--- src/rtl/alu_pkg.sv ---
// Shared definitions for the ALU stage: width, opcodes, FSM states and
// the single-cycle operation helper used by the EXEC path.
package alu_pkg;

  localparam int WIDTH = 8;

  localparam logic [2:0] OP_ADD = 3'd0;
  localparam logic [2:0] OP_SUB = 3'd1;
  localparam logic [2:0] OP_AND = 3'd2;
  localparam logic [2:0] OP_OR  = 3'd3;
  localparam logic [2:0] OP_XOR = 3'd4;
  localparam logic [2:0] OP_SHL = 3'd5;
  localparam logic [2:0] OP_SHR = 3'd6;
  localparam logic [2:0] OP_MUL = 3'd7;

  typedef enum logic [1:0] {
    IDLE = 2'd0,
    EXEC = 2'd1,
    MUL  = 2'd2,
    DONE = 2'd3
  } alu_state_e;

  // Returns {carry, result}. Opcode 111 is a pass-through of A here; the
  // real product comes from the sequential multiplier when it is built.
  function automatic logic [WIDTH:0] alu_calc(input logic [2:0] op,
                                              input logic [WIDTH-1:0] a,
                                              input logic [WIDTH-1:0] b);
    logic [WIDTH:0] res;
    case (op)
      OP_ADD:  res = {1'b0, a} + {1'b0, b};
      OP_SUB:  res = {1'b0, a} - {1'b0, b};
      OP_AND:  res = {1'b0, a & b};
      OP_OR:   res = {1'b0, a | b};
      OP_XOR:  res = {1'b0, a ^ b};
      OP_SHL:  res = {a, 1'b0};
      OP_SHR:  res = {a[0], 1'b0, a[WIDTH-1:1]};
      default: res = {1'b0, a};
    endcase
    return res;
  endfunction

endpackage

--- src/rtl/alu_stage_if.sv ---
// Operand, control and result signals of the ALU stage.
// Handshake: start is accepted only when busy=0; done pulses for one cycle
// when R and the flags have just been updated. start while busy is dropped.
interface alu_stage_if;
  import alu_pkg::*;

  logic [WIDTH-1:0] Acc_in;
  logic [WIDTH-1:0] Bus_in;
  logic             WE_B;
  logic [2:0]       op;
  logic             start;
  logic             OE;
  logic [WIDTH-1:0] Alu_out;
  logic             Z;
  logic             C;
  logic             N;
  logic             busy;
  logic             done;

  modport master (
    output Acc_in, Bus_in, WE_B, op, start, OE,
    input  Alu_out, Z, C, N, busy, done
  );

  modport slave (
    input  Acc_in, Bus_in, WE_B, op, start, OE,
    output Alu_out, Z, C, N, busy, done
  );
endinterface

--- src/rtl/alu_mul_seq.sv ---
// Iterative 8x8 shift-add multiplier: load captures the operands, each step
// consumes one multiplier bit; the product is complete after 8 steps.
module alu_mul_seq
  import alu_pkg::*;
(
  input  logic                 clk,
  input  logic                 rst,
  input  logic                 load,
  input  logic                 step,
  input  logic [WIDTH-1:0]     a,
  input  logic [WIDTH-1:0]     b,
  output logic [2*WIDTH-1:0]   product
);

  logic [2*WIDTH-1:0] mcand;
  logic [WIDTH-1:0]   mplier;

  always_ff @(posedge clk) begin
    if (rst) begin
      mcand   <= '0;
      mplier  <= '0;
      product <= '0;
    end else if (load) begin
      mcand   <= {{WIDTH{1'b0}}, a};
      mplier  <= b;
      product <= '0;
    end else if (step) begin
      if (mplier[0]) product <= product + mcand;
      mcand  <= mcand << 1;
      mplier <= mplier >> 1;
    end
  end

endmodule

--- src/rtl/alu_stage.sv ---
// ALU stage behind the accumulator: B register, 8 operations, Z/C/N flags
// and an OE-gated bus output. Define ALU_MUL_EN to build the multiplier.
module alu_stage
  import alu_pkg::*;
(
  input  logic        CLK,
  input  logic        RESET,
  alu_stage_if.slave  bus,
  output alu_state_e  state_dbg
);

  alu_state_e       state, next_state;
  logic [WIDTH-1:0] b_reg, a_q, b_q, r_q, alu_out_q;
  logic [2:0]       op_q;
  logic             z_q, c_q, n_q;
  logic             capture, write_r, busy, done;
  logic [WIDTH:0]   exec_res;
  logic [WIDTH-1:0] r_new;
  logic             c_new;

`ifdef ALU_MUL_EN
  logic               mul_load, mul_step;
  logic [3:0]         cnt;
  logic [2*WIDTH-1:0] product;

  alu_mul_seq u_mul (
    .clk     (CLK),
    .rst     (RESET),
    .load    (mul_load),
    .step    (mul_step),
    .a       (bus.Acc_in),
    .b       (b_reg),
    .product (product)
  );

  // Nine cycles in MUL: eight multiply steps, then the write-back cycle.
  always_ff @(posedge CLK) begin
    if (RESET)         cnt <= '0;
    else if (mul_load) cnt <= '0;
    else if (mul_step) cnt <= cnt + 4'd1;
  end
`endif

  always_ff @(posedge CLK) begin
    if (RESET) state <= IDLE;
    else       state <= next_state;
  end

  always_comb begin
    next_state = state;
    capture    = 1'b0;
    write_r    = 1'b0;
    busy       = 1'b0;
    done       = 1'b0;
`ifdef ALU_MUL_EN
    mul_load   = 1'b0;
    mul_step   = 1'b0;
`endif
    case (state)
      IDLE, DONE: begin
        done       = (state == DONE);
        next_state = IDLE;
        if (bus.start) begin
          capture = 1'b1;
`ifdef ALU_MUL_EN
          if (bus.op == OP_MUL) begin
            next_state = MUL;
            mul_load   = 1'b1;
          end else begin
            next_state = EXEC;
          end
`else
          next_state = EXEC;
`endif
        end
      end
      EXEC: begin
        busy       = 1'b1;
        write_r    = 1'b1;
        next_state = DONE;
      end
      MUL: begin
        busy = 1'b1;
`ifdef ALU_MUL_EN
        if (cnt == 4'd8) begin
          write_r    = 1'b1;
          next_state = DONE;
        end else begin
          mul_step = 1'b1;
        end
`else
        next_state = IDLE;
`endif
      end
      default: next_state = IDLE;
    endcase
  end

  always_comb begin
    exec_res = alu_calc(op_q, a_q, b_q);
    r_new    = exec_res[WIDTH-1:0];
    c_new    = exec_res[WIDTH];
`ifdef ALU_MUL_EN
    if (state == MUL) begin
      r_new = product[WIDTH-1:0];
      c_new = |product[2*WIDTH-1:WIDTH];
    end
`endif
  end

  // B loads independently of the FSM; the running op works on its own copy.
  always_ff @(posedge CLK) begin
    if (RESET) begin
      b_reg     <= '0;
      a_q       <= '0;
      b_q       <= '0;
      op_q      <= '0;
      r_q       <= '0;
      alu_out_q <= '0;
      z_q       <= 1'b0;
      c_q       <= 1'b0;
      n_q       <= 1'b0;
    end else begin
      if (bus.WE_B) b_reg <= bus.Bus_in;
      if (capture) begin
        a_q  <= bus.Acc_in;
        b_q  <= b_reg;
        op_q <= bus.op;
      end
      if (bus.OE) alu_out_q <= r_q;
      if (write_r) begin
        r_q <= r_new;
        c_q <= c_new;
        z_q <= (r_new == '0);
        n_q <= r_new[WIDTH-1];
      end
    end
  end

  assign bus.Alu_out = alu_out_q;
  assign bus.Z       = z_q;
  assign bus.C       = c_q;
  assign bus.N       = n_q;
  assign bus.busy    = busy;
  assign bus.done    = done;
  assign state_dbg   = state;

endmodule
--- src/flat_wrapper.sv ---
// flat-port wrapper written by rule: the top's interface ports become plain ports
module alu_stage_flat import alu_pkg::*;
  (CLK, RESET, state_dbg, bus_Acc_in, bus_Bus_in, bus_WE_B, bus_op, bus_start, bus_OE, bus_Alu_out, bus_Z, bus_C, bus_N, bus_busy, bus_done);
  alu_stage_if bus_i ();
  input  logic CLK;
  input  logic RESET;
  output alu_state_e state_dbg;
  input wire logic [$bits(bus_i.Acc_in)-1:0] bus_Acc_in;
  input wire logic [$bits(bus_i.Bus_in)-1:0] bus_Bus_in;
  input wire logic [$bits(bus_i.WE_B)-1:0] bus_WE_B;
  input wire logic [$bits(bus_i.op)-1:0] bus_op;
  input wire logic [$bits(bus_i.start)-1:0] bus_start;
  input wire logic [$bits(bus_i.OE)-1:0] bus_OE;
  output wire logic [$bits(bus_i.Alu_out)-1:0] bus_Alu_out;
  output wire logic [$bits(bus_i.Z)-1:0] bus_Z;
  output wire logic [$bits(bus_i.C)-1:0] bus_C;
  output wire logic [$bits(bus_i.N)-1:0] bus_N;
  output wire logic [$bits(bus_i.busy)-1:0] bus_busy;
  output wire logic [$bits(bus_i.done)-1:0] bus_done;
  assign bus_i.Acc_in = bus_Acc_in;
  assign bus_i.Bus_in = bus_Bus_in;
  assign bus_i.WE_B = bus_WE_B;
  assign bus_i.op = bus_op;
  assign bus_i.start = bus_start;
  assign bus_i.OE = bus_OE;
  assign bus_Alu_out = bus_i.Alu_out;
  assign bus_Z = bus_i.Z;
  assign bus_C = bus_i.C;
  assign bus_N = bus_i.N;
  assign bus_busy = bus_i.busy;
  assign bus_done = bus_i.done;
  alu_stage u_core (.CLK(CLK), .RESET(RESET), .bus(bus_i), .state_dbg(state_dbg));
endmodule
--- config.mk ---
export PLATFORM = ihp-sg13g2
export DESIGN_NAME = alu_stage_flat
export DESIGN_NICKNAME = d
export VERILOG_FILES = /design/src/rtl/alu_pkg.sv /design/src/rtl/alu_stage_if.sv /design/src/rtl/alu_mul_seq.sv /design/src/rtl/alu_stage.sv /design/src/flat_wrapper.sv
export SDC_FILE = /design/constraint.sdc
export NUM_CORES = 1
export LEC_CHECK = 0
export BUFFER_PORTS_ARGS = -buffer_cell sg13g2_buf_4
export CAP_MARGIN = 20
export CORE_UTILIZATION = 30
export DETAILED_ROUTE_END_ITERATION = 10
export PLACE_DENSITY = 0.49
export SLEW_MARGIN = 10
export SYNTH_ARGS = -nofsm -noshare
export SYNTH_HDL_FRONTEND = slang
export SYNTH_SLANG_ARGS = --single-unit
--- constraint.sdc ---
create_clock -name CLK -period 4.1 [get_ports CLK]
set_input_delay 0.82 -clock CLK [delete_from_list [all_inputs] [get_ports CLK]]
set_output_delay 0.82 -clock CLK [all_outputs]
set_load 0.01 [all_outputs]
==> flow_summary.json, run 1 <==
{
  "post-route-min-period_ns": 2.28,
  "antenna-diode-count": 0,
  "synth.cell_area_um2": 5680,
  "setup_repair_after_global_routing_missed_its_margin": "false",
  "clkSinkCount": 47,
  "postCtsSetupRepairBufs": 0,
  "start_kind": "register",
  "globalRoute.totalOverflow": 0,
  "clk_transition_reported_paths_ns": 0.05,
  "viasPerCell": 5.69,
  "initial_utilization": 0.304,
  "synthCells": 416,
  "dpl.hpwl_mm": 8.77,
  "number_of_global_route_vias_before_repair": 3010,
  "grt_first_pass_wirelength_mm": 18.5,
  "worstSkewPairLatency_ns": 0.23,
  "cts.root.buffer_cell": "sg13g2_buf_4",
  "drive_above_1_share": 0.0967,
  "pwr_density_cell_nw_per_um2": 162,
  "final_cell_mix": "sg13g2_nand2_1 (80), sg13g2_a21oi_1 (55), sg13g2_buf_4 (47), sg13g2_dfrbpq_1 (47), sg13g2_tiehi (47)",
  "floorplan.die_area_um2": 29800,
  "vdd_ir_drop_max_uv": 3130,
  "cell_by_cell_listing_of_the_critical_path": "buf_1, nor2b_2, a221oi_1, a221oi_1, a221oi_1, a221oi_1, o21ai_1, o21ai_1, and3_1, o21ai_1, a221oi_1",
  "holdCritPathClass": "register to register",
  "drt_iter0_drc": 188,
  "leakage_nw": 768,
  "critPathCaptureType": "register",
  "num-fill-cells": 1245,
  "sequential_cell_area_um2": 2300,
  "timing.critical_path.arrival_ns": 2.37,
  "ant_nets": 0,
  "layout.nets": 542,
  "maxClockFrequency_mhz": 439,
  "routabilityCongestion": 0.486,
  "finalSetupTns_ns": 0,
  "finalWirelength_mm": 11.1,
  "worst-path-max-fanout": 8,
  "pin_count_of_the_biggest_net_entering_global_routing": 9,
  "track_usage": 0.0534,
  "crit_path_frequent_cell": "sg13g2_a221oi_1",
  "cts-root-to-sink-buffers": 2,
  "timing.max_cap.violations": 0,
  "fin_skew_ns": 0.00914,
  "worst_max_slew_margin_expressed_relative_to_the_limit": 0.866,
  "synthDistinctLibCells": 32,
  "setup_viol_count_final": 0,
  "synthesis.yosys.warnings": 1,
  "number_of_levels_in_the_clock_h_tree": 3,
  "number_of_max_fanout_violations_in_the_final_report": 0,
  "io_pins": 39,
  "num_cts_buffers": 9,
  "avgSynthCellArea_um2": 13.7,
  "run_status": "completed",
  "io_buffers": 38,
  "seq_area_frac_synth": 0.405,
  "dr.pass1.iters": 4,
  "criticalPathCategory": "register to register",
  "cp_data_required_time_ns": 4.20,
  "path_delay_family": "compound AO/OA/AOI/OAI gates",
  "post_cts_resize_count": 0,
  "worst_margin_pin_slew_ns": 0.337,
  "placement.cell_area_um2": 6580,
  "min_period_over_period": 0.555,
  "cpPeakStageDelay_ns": 0.23,
  "path_buf_inv": 1,
  "drt_drc_violations_left": 0,
  "fp.dieH_um": 173,
  "multiInputGateArea_um2": 3040,
  "final_common_cell": "sg13g2_nand2_1",
  "final-hold-violation-count": 0,
  "vias": 2943,
  "die_width_um": 173,
  "cts_tree": "built",
  "postLayoutCoreUtil": 0.359,
  "tapCellCount": 0,
  "final_max_slew_viol_count": 0,
  "ys_seq_elements": 47,
  "dp_cells": 507,
  "placementRows": 36,
  "flow.area_growth_from_synthesis_pct": 18.2,
  "yosys_most_used_dff": "sg13g2_dfrbpq_1",
  "cp_slowest_cell": "sg13g2_dfrbpq_1",
  "stdcell_count": 517,
  "hold_buffers": 0,
  "wl_per_cell_um": 21.5,
  "finish.instance_area_um2": 6720,
  "grt_antenna_before_repair": 0,
  "core_area_um2": 18700
}
## stage by stage
step	hold WS (ns)	setup WS (ns)	total power, mW
3_3_place_gp	0.283	1.94	0.909
5_1_grt	0.314	1.58	1.15
6_report	0.295	1.82	1.09
3_5_place_dp	0.287	1.88	0.910
4_1_cts	0.301	1.86	1.11
2_1_floorplan	0.273	2.30	0.842
## kinds of logic (layout without fill, tap and decap cells)
logic type	after synthesis	after routing	share of synthesized area
AND/OR/NAND/NOR	196	196	0.288
AO/OA/AOI/OAI	104	104	0.181
flip-flops	47	47	0.405
buffers and inverters	44	99	0.0582
XOR/XNOR	22	22	0.0562
multiplexers	2	2	0.00990
other	1	47	0.00128
## per-layer routing
layer | track usage | wire length (um) | part of all wire | vias to the layer above
Metal1 | - | - | - | 1605
Metal4 | 0.00399 | 532 | 0.048 | 2
Metal3 | 0.0795 | 4670 | 0.42 | 70
Metal5 | 0 | 2 | 0.00018 | -
Metal2 | 0.137 | 5930 | 0.53 | 1266
## worst paths after layout
check	startpoint	endpoint	slack, ns	depth (start not counted)
setup / recovery	u_core.op_q[0]	u_core.r_q[7]	1.82	11
hold / removal	u_core.b_reg[6]	u_core.b_q[6]	0.30	2
setup reg to reg	u_core.op_q[0]	u_core.r_q[7]	1.82	11
hold reg to reg	u_core.b_reg[6]	u_core.b_q[6]	0.30	2
## worst reg2reg max path: stages, from the launching register on
cell,delay [ns]
sg13g2_dfrbpq_1,0.23
sg13g2_buf_1,0.18
sg13g2_nor2b_2,0.21
sg13g2_a221oi_1,0.13
sg13g2_a221oi_1,0.21
sg13g2_a221oi_1,0.22
sg13g2_a221oi_1,0.20
sg13g2_o21ai_1,0.19
sg13g2_o21ai_1,0.19
sg13g2_and3_1,0.16
sg13g2_o21ai_1,0.08
sg13g2_a221oi_1,0.14
## power by group
part	internal [mW]	switching (mW)	total, mW
combinational	0.0978	0.130	0.228
clock	0.0818	0.109	0.191
sequential	0.657	0.0152	0.672
## cell type report
class | count | share of cell area
Sequential cell | 47 | 0.343
Tie cell | 47 | 0.0508
Inverter | 14 | 0.0113
Clock inverter | 1 | 0.000811
Multi-Input combinational cell | 324 | 0.453
Timing Repair Buffer | 75 | 0.122
Clock buffer | 9 | 0.0195
## cells in the mapped netlist (2+ instances only)
master | instances | area [um2]
sg13g2_a21oi_1 | 55 | 499
sg13g2_nand3_1 | 11 | 99.8
sg13g2_buf_2 | 2 | 18.1
sg13g2_nand2b_1 | 22 | 200
sg13g2_nor4_1 | 6 | 65.3
sg13g2_or3_1 | 2 | 25.4
sg13g2_xor2_1 | 7 | 102
sg13g2_o21ai_1 | 24 | 218
sg13g2_inv_1 | 14 | 76.2
sg13g2_dfrbpq_1 | 47 | 2300
sg13g2_nor2_1 | 35 | 254
sg13g2_xnor2_1 | 15 | 218
sg13g2_a22oi_1 | 10 | 108
sg13g2_a221oi_1 | 8 | 116
sg13g2_buf_1 | 26 | 189
sg13g2_nand4_1 | 4 | 43.5
sg13g2_and2_1 | 7 | 63.5
sg13g2_nor2b_1 | 7 | 63.5
sg13g2_or2_1 | 4 | 36.3
sg13g2_nand2_1 | 80 | 581
sg13g2_a21o_1 | 7 | 88.9
sg13g2_and3_1 | 2 | 25.4
sg13g2_nor3_1 | 11 | 99.8
sg13g2_buf_8 | 2 | 47.2
No activity file was read; power rests on OpenSTA's default activity.
==> inputs of run 2 (changes only) <==
Settings changed: ABC_AREA set to 1, PLACE_DENSITY 0.49 to 0.5.
Clock period 4.1 ns to 2.2 ns, I/O delays scaled along.
==> run 2 against run 1 <==
  * Worst setup slack got worse by 1.4 ns
  * First-iteration DRC count fell by 45%
  * Critical path depth increased by 6
  * Hold slack worse by 0.0088 ns
  * Sequential power increased by 93%
  * Maximum frequency up 25%
  * Synthesized cell count shrank 15%
  * Utilization rose by 1.7 points
  * Final cell count decreased by 12%
  * Largest power group unchanged
==> flow_summary.json, run 2 <==
{
  "run_status": "completed",
  "criticalPathCategory": "register to register",
  "worst_max_slew_margin_expressed_relative_to_the_limit": 0.840,
  "io_pins": 39,
  "core_area_um2": 15900,
  "synthCells": 352,
  "worstRegToRegCells": 17,
  "cp_slowest_cell": "sg13g2_dfrbpq_1",
  "placementRows": 33,
  "metal2Wirelength_mm": 4.67,
  "reg2reg_slack_ns": 0.38,
  "layout.nets": 479,
  "drt_iter0_drc": 104,
  "finalSetupTns_ns": 0,
  "postLayoutCoreUtil": 0.377,
  "maxClockFrequency_mhz": 550,
  "setup_viol_count_final": 0,
  "cp_data_required_time_ns": 2.31,
  "seq_area_frac_synth": 0.468,
  "netSwitchingPower_uw": 522,
  "leakage_nw": 639,
  "critical_path.endpoint": "u_core.bus.Z",
  "detailroute.wirelength.metal4_um": 239,
  "initial_utilization": 0.309,
  "globalRoute.totalOverflow": 0,
  "holdCritPathClass": "register to register",
  "path_delay_family": "simple AND/OR/NAND/NOR gates",
  "vias": 2471,
  "sw_frac_of_total": 0.246,
  "cts-root-to-sink-buffers": 2,
  "postCtsSetupRepairBufs": 0,
  "power_frac_seq": 0.611,
  "final-hold-violation-count": 0,
  "finish.instance_area_um2": 6000,
  "path_buf_inv": 1,
  "worst_margin_pin_slew_ns": 0.400,
  "fin_skew_ns": 0.00470,
  "internal-power_mw": 1.60,
  "number_of_max_fanout_violations_in_the_final_report": 0,
  "setup_ws_ns": 0.381,
  "dr.pass1.iters": 4,
  "p_clk_frac": 0.157,
  "pin_count_of_the_biggest_net_entering_global_routing": 9,
  "final_common_cell": "sg13g2_o21ai_1",
  "synthesis.yosys.warnings": 1,
  "die_width_um": 163,
  "final_max_slew_viol_count": 0,
  "comb_power_share": 0.232,
  "timing.critical_path.arrival_ns": 1.93,
  "dpl.hpwl_mm": 7.72,
  "number_of_levels_in_the_clock_h_tree": 3,
  "r2r-start": "u_core.op_q[2]",
  "routabilityCongestion": 0.481,
  "vdd_ir_drop_max_uv": 4780,
  "avgSynthCellArea_um2": 14.0,
  "critPathCaptureType": "register",
  "timing.critical_path.from": "u_core.op_q[2]",
  "clkSinkCount": 47,
  "timing.max_cap.violations": 0,
  "viasPerCell": 5.44,
  "setup_repair_after_global_routing_missed_its_margin": "false",
  "ant_nets": 0,
  "pre_cts_ws_ns": 0.401,
  "worst-path-max-fanout": 8,
  "r2r-end": "u_core.bus.Z",
  "start_kind": "register",
  "timing.critical_path.depth": 17,
  "cpPeakStageDelay_ns": 0.26,
  "pwr_density_cell_nw_per_um2": 354,
  "antenna-diode-count": 0,
  "cts.root.buffer_cell": "sg13g2_buf_4",
  "yosys-top-cells-count": "sg13g2_o21ai_1 (66), sg13g2_inv_1 (54), sg13g2_a21oi_1 (51)",
  "yosys_most_used_dff": "sg13g2_dfrbpq_1",
  "synthDistinctLibCells": 24,
  "synth.cell_area_um2": 4920,
  "drt_drc_violations_left": 0,
  "grt_antenna_before_repair": 0,
  "number_of_global_route_vias_before_repair": 2700,
  "post-route-min-period_ns": 1.82,
  "wl_per_cell_um": 20.9,
  "floorplan.die_area_um2": 26600,
  "num_cts_buffers": 9,
  "metal3WireLength_mm": 4.59,
  "placement.cell_area_um2": 5860,
  "top_cell_type_s_share_of_synthesized_area": 0.468,
  "hold_buffers": 0,
  "flow.area_growth_from_synthesis_pct": 22.0,
  "tapCellCount": 0,
  "post_synth_main_area_contributors": "sg13g2_dfrbpq_1 (47%), sg13g2_o21ai_1 (12%), sg13g2_a21oi_1 (9.4%)",
  "final_cell_mix": "sg13g2_o21ai_1 (66), sg13g2_inv_1 (55), sg13g2_a21oi_1 (51)",
  "cts_tree": "built",
  "worstSkewPairLatency_ns": 0.23,
  "fp.dieH_um": 163,
  "cell_by_cell_listing_of_the_critical_path": "nor2_2, nand2_2, nand3_1, a21oi_1, a21oi_2, o21ai_1, nand2_2, nand2_2, nand2_2, nand2_1, o21ai_1, inv_1, nand2_1, nor2_1, nor2b_1, nand3_1, a21oi_1",
  "finalWirelength_mm": 9.50,
  "largest_area_contributor_in_the_synthesized_netlist": "sg13g2_dfrbpq_1",
  "drive_above_1_share": 0.139,
  "clk_transition_reported_paths_ns": 0.05,
  "track_usage": 0.0515,
  "crit_path_frequent_cell": "sg13g2_nand2_2",
  "post_cts_resize_count": 0,
  "min_period_over_period": 0.827,
  "ys_seq_elements": 47,
  "io_buffers": 38,
  "top_layer_used": "Metal4",
  "yosysMostFrequentCell": "sg13g2_o21ai_1",
  "grt_first_pass_wirelength_mm": 15.6
}
==> run 2: power by group through the flow <==
stage / Sequential (mW) / Clock, mW / Combinational (mW)
2_1_floorplan: 1.30 / 0 / 0.352
3_3_place_gp: 1.31 / 0 / 0.490
3_5_place_dp: 1.31 / 0 / 0.494
4_1_cts: 1.30 / 0.358 / 0.496
5_1_grt: 1.31 / 0.391 / 0.558
6_report: 1.30 / 0.334 / 0.493
==> run 2: routing by layer <==
layer | global-route usage | vias up
Metal5 | 0 | -
Metal4 | 0 | 0
Metal3 | 0.0912 | 42
Metal2 | 0.117 | 1055
Metal1 | - | 1374
==> run 2: metrics by stage <==
step	hold WS, ns	power [mW]	cells
after global placement	0.278	1.80	444
after floorplan	0.268	1.66	398
after global routing	0.318	2.26	454
after detailed placement	0.280	1.81	444
final	0.287	2.13	454
after CTS	0.293	2.15	454
==> run 2: cell type report <==
| type | count | area, um2 |
|---|---|---|
| fillers | 1070 | 9930 |
| flip-flops and latches | 47 | 2300 |
| multi-input cells | 237 | 2220 |
| repair buffers | 59 | 704 |
| tie cells | 47 | 341 |
| inverters | 54 | 294 |
| clock buffers | 9 | 131 |
| clock inverters | 1 | 5.44 |
==> run 2: logic make-up (layout without fill, tap and decap cells) <==
family,after synthesis,count (layout),synth area share
AO/OA/AOI/OAI,133,133,0.255
flip-flops,47,47,0.468
buffers and inverters,67,123,0.0790
XOR/XNOR,12,12,0.0354
AND/OR/NAND/NOR,92,92,0.161
other,1,47,0.00148
==> run 2: how the worst min path moves through the flow <==
stage | from | to | slack (ns) | depth (start not counted)
3_5_place_dp | u_core.r_q[3] | u_core.bus.Alu_out[3] | 0.28 | 2
5_1_grt | u_core.r_q[4] | u_core.bus.Alu_out[4] | 0.32 | 2
3_3_place_gp | u_core.r_q[3] | u_core.bus.Alu_out[3] | 0.28 | 2
4_1_cts | u_core.r_q[3] | u_core.bus.Alu_out[3] | 0.29 | 2
2_1_floorplan | u_core.r_q[0] | u_core.bus.Alu_out[0] | 0.27 | 2
6_report | u_core.r_q[3] | u_core.bus.Alu_out[3] | 0.29 | 2
==> run 2: worst reg2reg max path: stages, from the launching register on <==
cell and delay, ns:
sg13g2_dfrbpq_1 0.26, sg13g2_nor2_2 0.07, sg13g2_nand2_2 0.09, sg13g2_nand3_1 0.12, sg13g2_a21oi_1 0.15, sg13g2_a21oi_2 0.07
sg13g2_o21ai_1 0.16, sg13g2_nand2_2 0.09, sg13g2_nand2_2 0.05, sg13g2_nand2_2 0.06, sg13g2_nand2_1 0.05, sg13g2_o21ai_1 0.06
sg13g2_inv_1 0.05, sg13g2_nand2_1 0.06, sg13g2_nor2_1 0.07, sg13g2_nor2b_1 0.12, sg13g2_nand3_1 0.09, sg13g2_a21oi_1 0.07
==> inputs of run 3 (changes only) <==
Settings changed: ABC_AREA 1 to 0, PLACE_DENSITY 0.5 to 0.49.
Clock period 2.2 ns to 1.9 ns, I/O delays scaled along.
==> run 3 against run 2 <==
  * Register-to-register slack worse by 0.29 ns
  * Maximum frequency increased by 0.38%
  * Utilization is 0.39 points lower
  * Via count increased by 23%
  * Sequential share of layout area decreased by 5.2 points
  * Largest cell class is now multi-input gates
  * Power grew 13%
  * Flip-flop and latch count unchanged
  * Worst setup slack lost 0.29 ns
  * Count of clock-buffer cells in the layout stayed put
  * Sequential power grew 12%
  * Highest routed layer unchanged
==> flow_summary.json, run 3 (same netlist as run 1, synthesis figures left out) <==
{
  "dr.pass1.iters": 4,
  "worstSkewPairLatency_ns": 0.24,
  "dpl.hpwl_mm": 9.29,
  "drt_iter0_drc": 132,
  "worst_max_slew_margin_expressed_relative_to_the_limit": 0.866,
  "criticalPathCategory": "register to register",
  "start_kind": "register",
  "drt_drc_violations_left": 0,
  "io_buffers": 38,
  "worst-path-max-fanout": 6,
  "grt_first_pass_wirelength_mm": 19.1,
  "initial_utilization": 0.304,
  "wl_per_cell_um": 21.0,
  "cp_data_required_time_ns": 2.03,
  "critPathCaptureType": "register",
  "timing.max_cap.violations": 0,
  "post-route-min-period_ns": 1.81,
  "setup_ws_ns": 0.0880,
  "multiInputGateArea_um2": 3060,
  "final-hold-violation-count": 0,
  "setup_repair_after_global_routing_missed_its_margin": "true",
  "clk_transition_reported_paths_ns": 0.05,
  "layout.nets": 571,
  "worst_margin_pin_slew_ns": 0.335,
  "grt_antenna_before_repair": 0,
  "number_of_levels_in_the_clock_h_tree": 3,
  "flow.area_growth_from_synthesis_pct": 22.6,
  "finalWirelength_mm": 11.5,
  "setup_viol_count_final": 0,
  "reg2reg_slack_ns": 0.09,
  "worstRegToRegCells": 12,
  "globalRoute.totalOverflow": 0,
  "core_area_um2": 18700,
  "clkSinkCount": 47,
  "pwr_density_cell_nw_per_um2": 345,
  "cts_tree": "built",
  "ant_nets": 0,
  "hold-path-cell-count": 2,
  "final_common_cell": "sg13g2_nand2_1",
  "number_of_max_fanout_violations_in_the_final_report": 0,
  "pre_cts_ws_ns": 0.0157,
  "maxClockFrequency_mhz": 552,
  "sequential_cell_area_um2": 2310,
  "antenna-diode-count": 0,
  "r2r-start": "u_core.op_q[1]",
  "final_max_slew_viol_count": 0,
  "io_pins": 39,
  "leakage_nw": 747,
  "placementRows": 36,
  "r2r-end": "u_core.bus.Z",
  "tapCellCount": 0,
  "vdd_ir_drop_max_uv": 5690,
  "die_width_um": 173,
  "track_usage": 0.0560,
  "routabilityCongestion": 0.479,
  "fp.dieH_um": 173,
  "drive_above_1_share": 0.112,
  "cts.root.buffer_cell": "sg13g2_buf_4",
  "fin_skew_ns": 0.00873,
  "num_cts_buffers": 9,
  "min_period_over_period": 0.954,
  "vias": 3029,
  "number_of_global_route_vias_before_repair": 3147,
  "cts-root-to-sink-buffers": 2,
  "timing.critical_path.arrival_ns": 1.94,
  "total_power_mw": 2.40,
  "min-delay-start": "u_core.b_reg[1]",
  "viasPerCell": 5.55,
  "floorplan.die_area_um2": 29800,
  "final_cell_mix": "sg13g2_nand2_1 (79), sg13g2_buf_1 (63), sg13g2_a21oi_1 (54)",
  "pin_count_of_the_biggest_net_entering_global_routing": 9,
  "holdCritPathClass": "register to register",
  "hold_end": "u_core.b_q[1]",
  "run_status": "completed",
  "num-fill-cells": 1276
}
run 3: cell types whose count changed in the layout (fill, tap and decap cells not counted), sizes merged, moves of 5 or more:
cell / before / now
nand2: 42 / 80
nand2b: 4 / 23
and2: 1 / 7
buf: 68 / 113
nor2b: 2 / 8
inv: 55 / 15
nor3: 6 / 11
a21o: 2 / 7
a221oi: 3 / 8
nor2: 19 / 35
nor4: 0 / 7
o21ai: 66 / 24
xor2: 1 / 7
run 3: worst max path at each step:
stage	startpoint	end	slack [ns]	cells past startpoint
after global routing	u_core.op_q[0]	u_core.r_q[7]	-0.1	10
after floorplan	u_core.op_q[2]	u_core.bus.Z	0.1	11
after detailed placement	u_core.op_q[0]	u_core.r_q[7]	0.02	10
after global placement	u_core.op_q[0]	u_core.r_q[7]	0.09	10
final	u_core.op_q[1]	u_core.bus.Z	0.09	12
after CTS	u_core.op_q[0]	u_core.r_q[7]	0.01	10
run 3: routing by layer:
metal / routed length [um] / up-vias / global-route usage
Metal2: 6320 / 1323 / 0.144
Metal5: 0 / - / 0
Metal3: 4900 / 45 / 0.0863
Metal4: 249 / 0 / 0
Metal1: - / 1661 / -
run 3: repair_timing:
item | 4_1_cts | 5_1_grt
resized for setup | 1 | 8
hold buffers | 0 | 0
pin swaps | 1 | 18
setup buffers | 1 | 10
gates cloned | 0 | 0
endpoints found under the setup margin | 1 | 4
run 3: layout make-up:
cell class / instances / share of cell area
clock buffer: 9 / 0.0188
clock inverter: 1 / 0.000782
inverter: 14 / 0.0109
multi-input combinational: 324 / 0.440
sequential: 47 / 0.332
tie: 47 / 0.0490
timing repair buffer: 104 / 0.149
run 3: where the power goes:
group          internal [mW]  switching, mW  total (mW)
Combinational          0.242          0.302       0.545
Sequential              1.42         0.0354        1.46
Clock                  0.176          0.221       0.398
run 3: worst max-delay path, stage by stage (launching register included):
cell	delay (ns)
sg13g2_dfrbpq_2	0.22
sg13g2_inv_1	0.08
sg13g2_buf_1	0.10
sg13g2_buf_2	0.11
sg13g2_a22oi_1	0.11
sg13g2_xnor2_1	0.15
sg13g2_xor2_1	0.23
sg13g2_nor3_1	0.08
sg13g2_a22oi_1	0.09
sg13g2_a21o_1	0.14
sg13g2_nand3_1	0.11
sg13g2_nor4_2	0.15
sg13g2_a21o_1	0.13
run 3: metrics by stage:
step / TNS (ns) / utilization / std cells / instance area, um2 / hold WS [ns]
after floorplan: 0 / - / 462 / 6010 / 0.273
after global placement: 0 / 0.359 / 525 / 6710 / 0.284
after detailed placement: 0 / 0.359 / 525 / 6710 / 0.287
after CTS: 0 / 0.367 / 536 / 6860 / 0.285
after global routing: -0.360 / 0.373 / 546 / 6960 / 0.273
final: 0 / 0.373 / 546 / 6960 / 0.289
